<file path="config.mk">
export PLATFORM = ihp-sg13g2
export DESIGN_NAME = lut_layer_sched
export DESIGN_NICKNAME = d
export VERILOG_FILES = /design/src/rtl/lut_layer_sched.sv
export SDC_FILE = /design/constraint.sdc
export NUM_CORES = 2
export LEC_CHECK = 0
export ABC_CLOCK_PERIOD_IN_PS = 3700
export BUFFER_PORTS_ARGS = -buffer_cell sg13g2_buf_2
export CAP_MARGIN = 20
export CORE_ASPECT_RATIO = 0.7
export CORE_MARGIN = 20
export CORE_UTILIZATION = 55
export DETAILED_ROUTE_END_ITERATION = 10
export GPL_TIMING_DRIVEN = 0
export PLACE_DENSITY = 0.81
export SYNTH_ARGS = -nofsm -noshare
export SYNTH_HDL_FRONTEND = slang
export SYNTH_SLANG_ARGS = --single-unit
export TNS_END_PERCENT = 30
</file>
<file path="constraint.sdc">
create_clock -name clk -period 3.7 [get_ports clk]
set_clock_uncertainty 0.05 [all_clocks]
set_input_delay 1.11 -clock clk [delete_from_list [all_inputs] [get_ports clk]]
set_output_delay 1.11 -clock clk [all_outputs]
set_load 0.1 [all_outputs]
</file>
<file path="src/rtl/lut_layer_sched.sv">
// lut_layer_sched: evaluates one layer of FANIN-input LUT neurons, one neuron per clock,
// through a single shared lookup fed from a registered read of the configuration store.
module lut_layer_sched #(
    parameter int FANIN       = 6,
    parameter int NUM_NEURONS = 32,
    parameter int IN_W        = 64,
    parameter int IDX_W       = $clog2(IN_W),
    parameter int NID_W       = $clog2(NUM_NEURONS)
) (
    input  logic                     clk,
    input  logic                     rst_n,
    input  logic                     cfg_we,
    input  logic [NID_W-1:0]         cfg_neuron,
    input  logic [(1<<FANIN)-1:0]    cfg_tt,
    input  logic [FANIN*IDX_W-1:0]   cfg_conn,
    output logic                     cfg_ready,
    input  logic                     s_valid,
    input  logic [IN_W-1:0]          s_data,
    output logic                     s_ready,
    output logic                     m_valid,
    output logic [NUM_NEURONS-1:0]   m_data,
    input  logic                     m_ready,
    output logic                     busy
);
    localparam int TT_W   = 1 << FANIN;
    localparam int CONN_W = FANIN * IDX_W;
    localparam int CNT_W  = $clog2(NUM_NEURONS + 1);
    localparam int VEC_W  = 1 << IDX_W;

    typedef enum logic [1:0] {IDLE, EVAL, OUT} state_t;

    state_t                 state_q, state_d;
    logic [CNT_W-1:0]       cnt_q, cnt_d;
    logic [IN_W-1:0]        vec_q, vec_d;
    logic [NUM_NEURONS-1:0] m_data_q, m_data_d;
    logic                   m_valid_q, m_valid_d;
    logic [TT_W-1:0]        tt_mem [NUM_NEURONS];
    logic [CONN_W-1:0]      conn_mem [NUM_NEURONS];
    logic [TT_W-1:0]        rd_tt_q, rd_tt_d;
    logic [CONN_W-1:0]      rd_conn_q, rd_conn_d;
    logic [VEC_W-1:0]       vec_ext;
    logic [FANIN-1:0]       addr;
    logic [NID_W-1:0]       rd_idx, wr_idx;
    logic                   cfg_wr;

    // Zero-extending the vector to the full index range makes out-of-range connections read 0.
    always_comb begin
        cfg_wr    = cfg_we && (state_q == IDLE);
        rd_idx    = cnt_q[NID_W-1:0];
        wr_idx    = NID_W'(cnt_q - CNT_W'(1));
        rd_tt_d   = tt_mem[rd_idx];
        rd_conn_d = conn_mem[rd_idx];
        vec_ext   = VEC_W'(vec_q);
        addr      = '0;
        for (int k = 0; k < FANIN; k++)
            addr[k] = vec_ext[rd_conn_q[k*IDX_W +: IDX_W]];
    end

    always_ff @(posedge clk) begin
        for (int i = 0; i < NUM_NEURONS; i++)
            if (cfg_wr && cfg_neuron == NID_W'(i)) begin
                tt_mem[i]   <= cfg_tt;
                conn_mem[i] <= cfg_conn;
            end
        rd_tt_q   <= rd_tt_d;
        rd_conn_q <= rd_conn_d;
    end

    // Counter n reads neuron n and resolves neuron n-1 from the previous read.
    always_comb begin
        state_d   = state_q;
        cnt_d     = cnt_q;
        vec_d     = vec_q;
        m_data_d  = m_data_q;
        m_valid_d = m_valid_q;
        case (state_q)
            IDLE: if (s_valid) begin
                vec_d   = s_data;
                cnt_d   = '0;
                state_d = EVAL;
            end
            EVAL: begin
                cnt_d = cnt_q + CNT_W'(1);
                if (cnt_q != '0)
                    m_data_d[wr_idx] = rd_tt_q[addr];
                if (cnt_q == CNT_W'(NUM_NEURONS)) begin
                    state_d   = OUT;
                    m_valid_d = 1'b1;
                end
            end
            OUT: if (m_ready) begin
                m_valid_d = 1'b0;
                state_d   = IDLE;
            end
            default: state_d = IDLE;
        endcase
    end

    always_ff @(posedge clk or negedge rst_n) begin
        if (!rst_n) begin
            state_q   <= IDLE;
            cnt_q     <= '0;
            vec_q     <= '0;
            m_data_q  <= '0;
            m_valid_q <= 1'b0;
        end else begin
            state_q   <= state_d;
            cnt_q     <= cnt_d;
            vec_q     <= vec_d;
            m_data_q  <= m_data_d;
            m_valid_q <= m_valid_d;
        end
    end

    assign cfg_ready = (state_q == IDLE);
    assign s_ready   = (state_q == IDLE);
    assign busy      = (state_q != IDLE);
    assign m_valid   = m_valid_q;
    assign m_data    = m_data_q;
endmodule
</file>
==> impl_metrics.csv <==
group,metric,value,unit
finish,final_common_cell,"mux2_1",
outcome,status,"finished with violations",
synth,synthMuxAreaShare,36.4,%
sta,final_max_slew_viol_count,0,
finish,fillers,20600,
synth,synth_cell_types,37,
route,drc_errors,0,
die,initial_utilization,55.5,%
grt,grt_use_metal3,29.3,%
die,taps,0,
sta,hold_viol,0,
synth,synth_comb_area_leader,"multiplexers",
worst_hold_path,hp-class,"flop to flop",
route,metal4_length,36.1,mm
run,maxCapViolations,0,
die,top_level_ports,210,
synth,yosysSeqAreaShare,58.5,%
clock_tree,cts.path.max_buffers,4,
route,drtAntennaViolNets,0,
synth,syn_area,0.285,mm^2
clock_tree,clk_pin_slew_worst_paths,30,ps
grt,grt_pass1_vias,103000,
clock_tree,root_buffer,"buf_16",
outcome,failed_checks,"max-fanout violations",
worst_setup_path,critPathKind,"flop to flop",
clock_tree,htree_levels,6,
die,core,0.514,mm^2
sta,finalSetupViolations,0,
clock_tree,clock_latency,480,ps
sta,fin_ws,4.96,ps
route,metal2_length,333,mm
placement,port_buffers,104,
placement,pre_cts_slack,-778,ps
grt,grt_max_degree,11,
clock_tree,cts_sinks,3405,
power,power_density,391,mW/mm^2
finish,syn_to_final_growth,19.6,%
route,via_count,98200,
route,post_drt_wl_per_cell,51.7,um
route,viasPerCell,6.75,
finish,nets,14600,
die,die_w,901,um
synth,synth-simple-area-share,0.897,%
sta,fmax,271,MHz
sta,maxSlewHeadroom,59.5,%
worst_setup_path,end_kind,"flop",
worst_setup_path,crit_fanout,8,
worst_setup_path,startpoint_type,"flop",
worst_setup_path,r2r_slack,5,ps
power,leakagePower,13500,nW
grt,grt_pass1_wl,1020,mm
sta,fin_tns_setup,0,ps
sta,worstMarginPinSlew,1020,ps
clock_tree,cts_tree,"built",
grt,antenna_found_initial,57,
finish,stdcell_count,14500,
grt,grt_usage,16.0,%
die,core.rowCount,158,
worst_setup_path,crit_arrival,4000,ps
clock_tree,cts_made_buffers,499,
sta,finalCriticalPeriod,3700,ps
synth,synth-warning-count,1,
grt,grt-ovfl-total,0,
sta,fanout_violations,10,
grt,use_metal4,1.38,%
synth,synthXorXnorAreaFrac,0.0102,%
die,die_area,0.579,mm^2
placement,hpwl,602,mm
finish,final_cell_mix,"3405 x mux2_1, 3402 x dfrbpq_1, 3300 x tiehi",
finish,drive_gt1_share,6.27,%
synth,synth_seq_cells,3405,
clock_tree,cts_hold_buf,0,
synth,synth-compound-area-share,0.581,%
placement,place_inst,13900,
placement,gp_congestion,0.525,
sta,finalCritPeriodShare,99.9,%
die,die_h,643,um
grt,grt_util_metal2,33.0,%
power,peakVddDrop,0.0179,V
route,routed_wl,752,mm
route,first_iter_violations,6639,
synth,syn_inst,9621,
worst_setup_path,crit_required,4000,ps
synth,syn_avg_cell_area,29.7,um^2
grt,top_usage_layer,"Metal2",
route,drtPass1Iterations,5,
route,wl_metal3,374,mm
-- routing by layer --
layer | vias to the layer above | part of all wire [%]
Metal2 | 48200 | 44
Metal3 | 3489 | 50
Metal4 | 262 | 4.8
Metal1 | 46200 | -
Metal5 | - | 1.2
-- critical path, cell delays in order (launching register included) --
cell      delay, ps
dfrbpq_1        170
buf_4           140
buf_8           100
buf_4           150
mux4_1          260
mux4_1          250
mux4_1          360
buf_8           150
inv_2            30
buf_4            80
buf_2           150
buf_4           140
buf_2           150
mux2_1          190
a22oi_1         100
and4_2          310
buf_2           150
a22oi_1          80
buf_4           110
buf_16           80
buf_4           100
buf_16           90
buf_8            90
a21oi_2          70
-- metrics by stage --
step | area, um^2 | power, mW | hold WS (ps) | utilization, %
after floorplan | 309000 | 88.4 | 249 | -
after global placement | 310000 | 98.4 | 245 | 60.3
after detailed placement | 317000 | 100 | 247 | 61.7
after CTS | 341000 | 132 | 256 | 66.3
after global routing | 341000 | 136 | 268 | 66.3
final | 341000 | 133 | 255 | 66.4
-- power breakdown --
| part | switching, mW | internal, mW |
|---|---|---|
| clock network | 11.2 | 20.5 |
| registers | 2.94 | 60.1 |
| logic | 17.5 | 21.0 |
| total | 31.7 | 102 |
-- path summary, 6_finish.rpt --
kind	from	to	depth (start not counted)
setup / recovery	rd_conn_q[8]$_DFF_P_	m_data[10]$_DFFE_PN0P_	23
setup reg to reg	rd_conn_q[8]$_DFF_P_	m_data[10]$_DFFE_PN0P_	23
min in group asynchronous	rst_n	cnt_q[4]$_DFFE_PN0P_	2
max in group asynchronous	rst_n	m_valid$_DFFE_PN0P_	4
hold reg to reg	m_data[5]$_DFFE_PN0P_	m_data[5]$_DFFE_PN0P_	2
hold / removal	m_data[5]$_DFFE_PN0P_	m_data[5]$_DFFE_PN0P_	2
-- flip-flops by register name, indices dropped and copies added, names as in the netlist --
signal     count
tt_mem      2048
conn_mem    1152
rd_tt_q       64
state_q        2
cnt_q          6
m_valid        1
rd_conn_q     36
vec_ext       64
m_data        32
-- cell usage after synthesis (all sizes together) --
| cell | n | share of area (%) |
|---|---|---|
| mux2 | 3406 | 22 |
| dfrbpq | 3405 | 58 |
| buf | 1219 | 3.5 |
| mux4 | 1106 | 15 |
| nor2 | 100 | 0.25 |
| a21oi | 53 | 0.19 |
| nand2 | 46 | 0.12 |
| a22oi | 39 | 0.15 |
| inv | 35 | 0.067 |
| and2 | 26 | 0.083 |
| nor3 | 26 | 0.085 |
| a221oi | 25 | 0.13 |
| nand2b | 21 | 0.067 |
| nor2b | 21 | 0.068 |
| o21ai | 21 | 0.067 |
| nand3 | 18 | 0.057 |
| nor4 | 12 | 0.050 |
| a21o | 11 | 0.049 |
| nand4 | 9 | 0.034 |
| or2 | 8 | 0.025 |
| or3 | 6 | 0.027 |
| or4 | 3 | 0.015 |
| and3 | 1 | 0.0045 |
| and4 | 1 | 0.0051 |
| tiehi | 1 | 0.0025 |
| xnor2 | 1 | 0.0051 |
| xor2 | 1 | 0.0051 |
-- final cells by class --
type | instances | area (um^2) | share of cell area, %
Sequential cell | 3405 | 167000 | 48.9
Multi-Input combinational cell | 4961 | 108000 | 31.7
Tie cell | 3300 | 24000 | 7.02
Clock buffer | 522 | 23700 | 6.93
Buffer | 1218 | 10100 | 2.96
Timing Repair Buffer | 1026 | 7970 | 2.34
Antenna cell | 74 | 403 | 0.118
Inverter | 35 | 192 | 0.0564
-- kinds of logic (layout without fill, tap and decap cells) --
group / Yosys count / after routing
buffers and inverters: 1254 / 2801
xor gates and xnor gates: 2 / 2
other: 1 / 3374
muxes: 4512 / 4512
and+or+nand+nor: 298 / 298
AOI/OAI and AO/OA: 149 / 149
DFF: 3405 / 3405
-- what timing repair did --
| item | CTS | global route |
|---|---|---|
| setup buffers | 6 | 3 |
| pin swaps | 8 | 7 |
| endpoints found under the setup margin | 34 | 18 |
| resized for setup | 33 | 10 |
(Power assumes the default switching activity.)
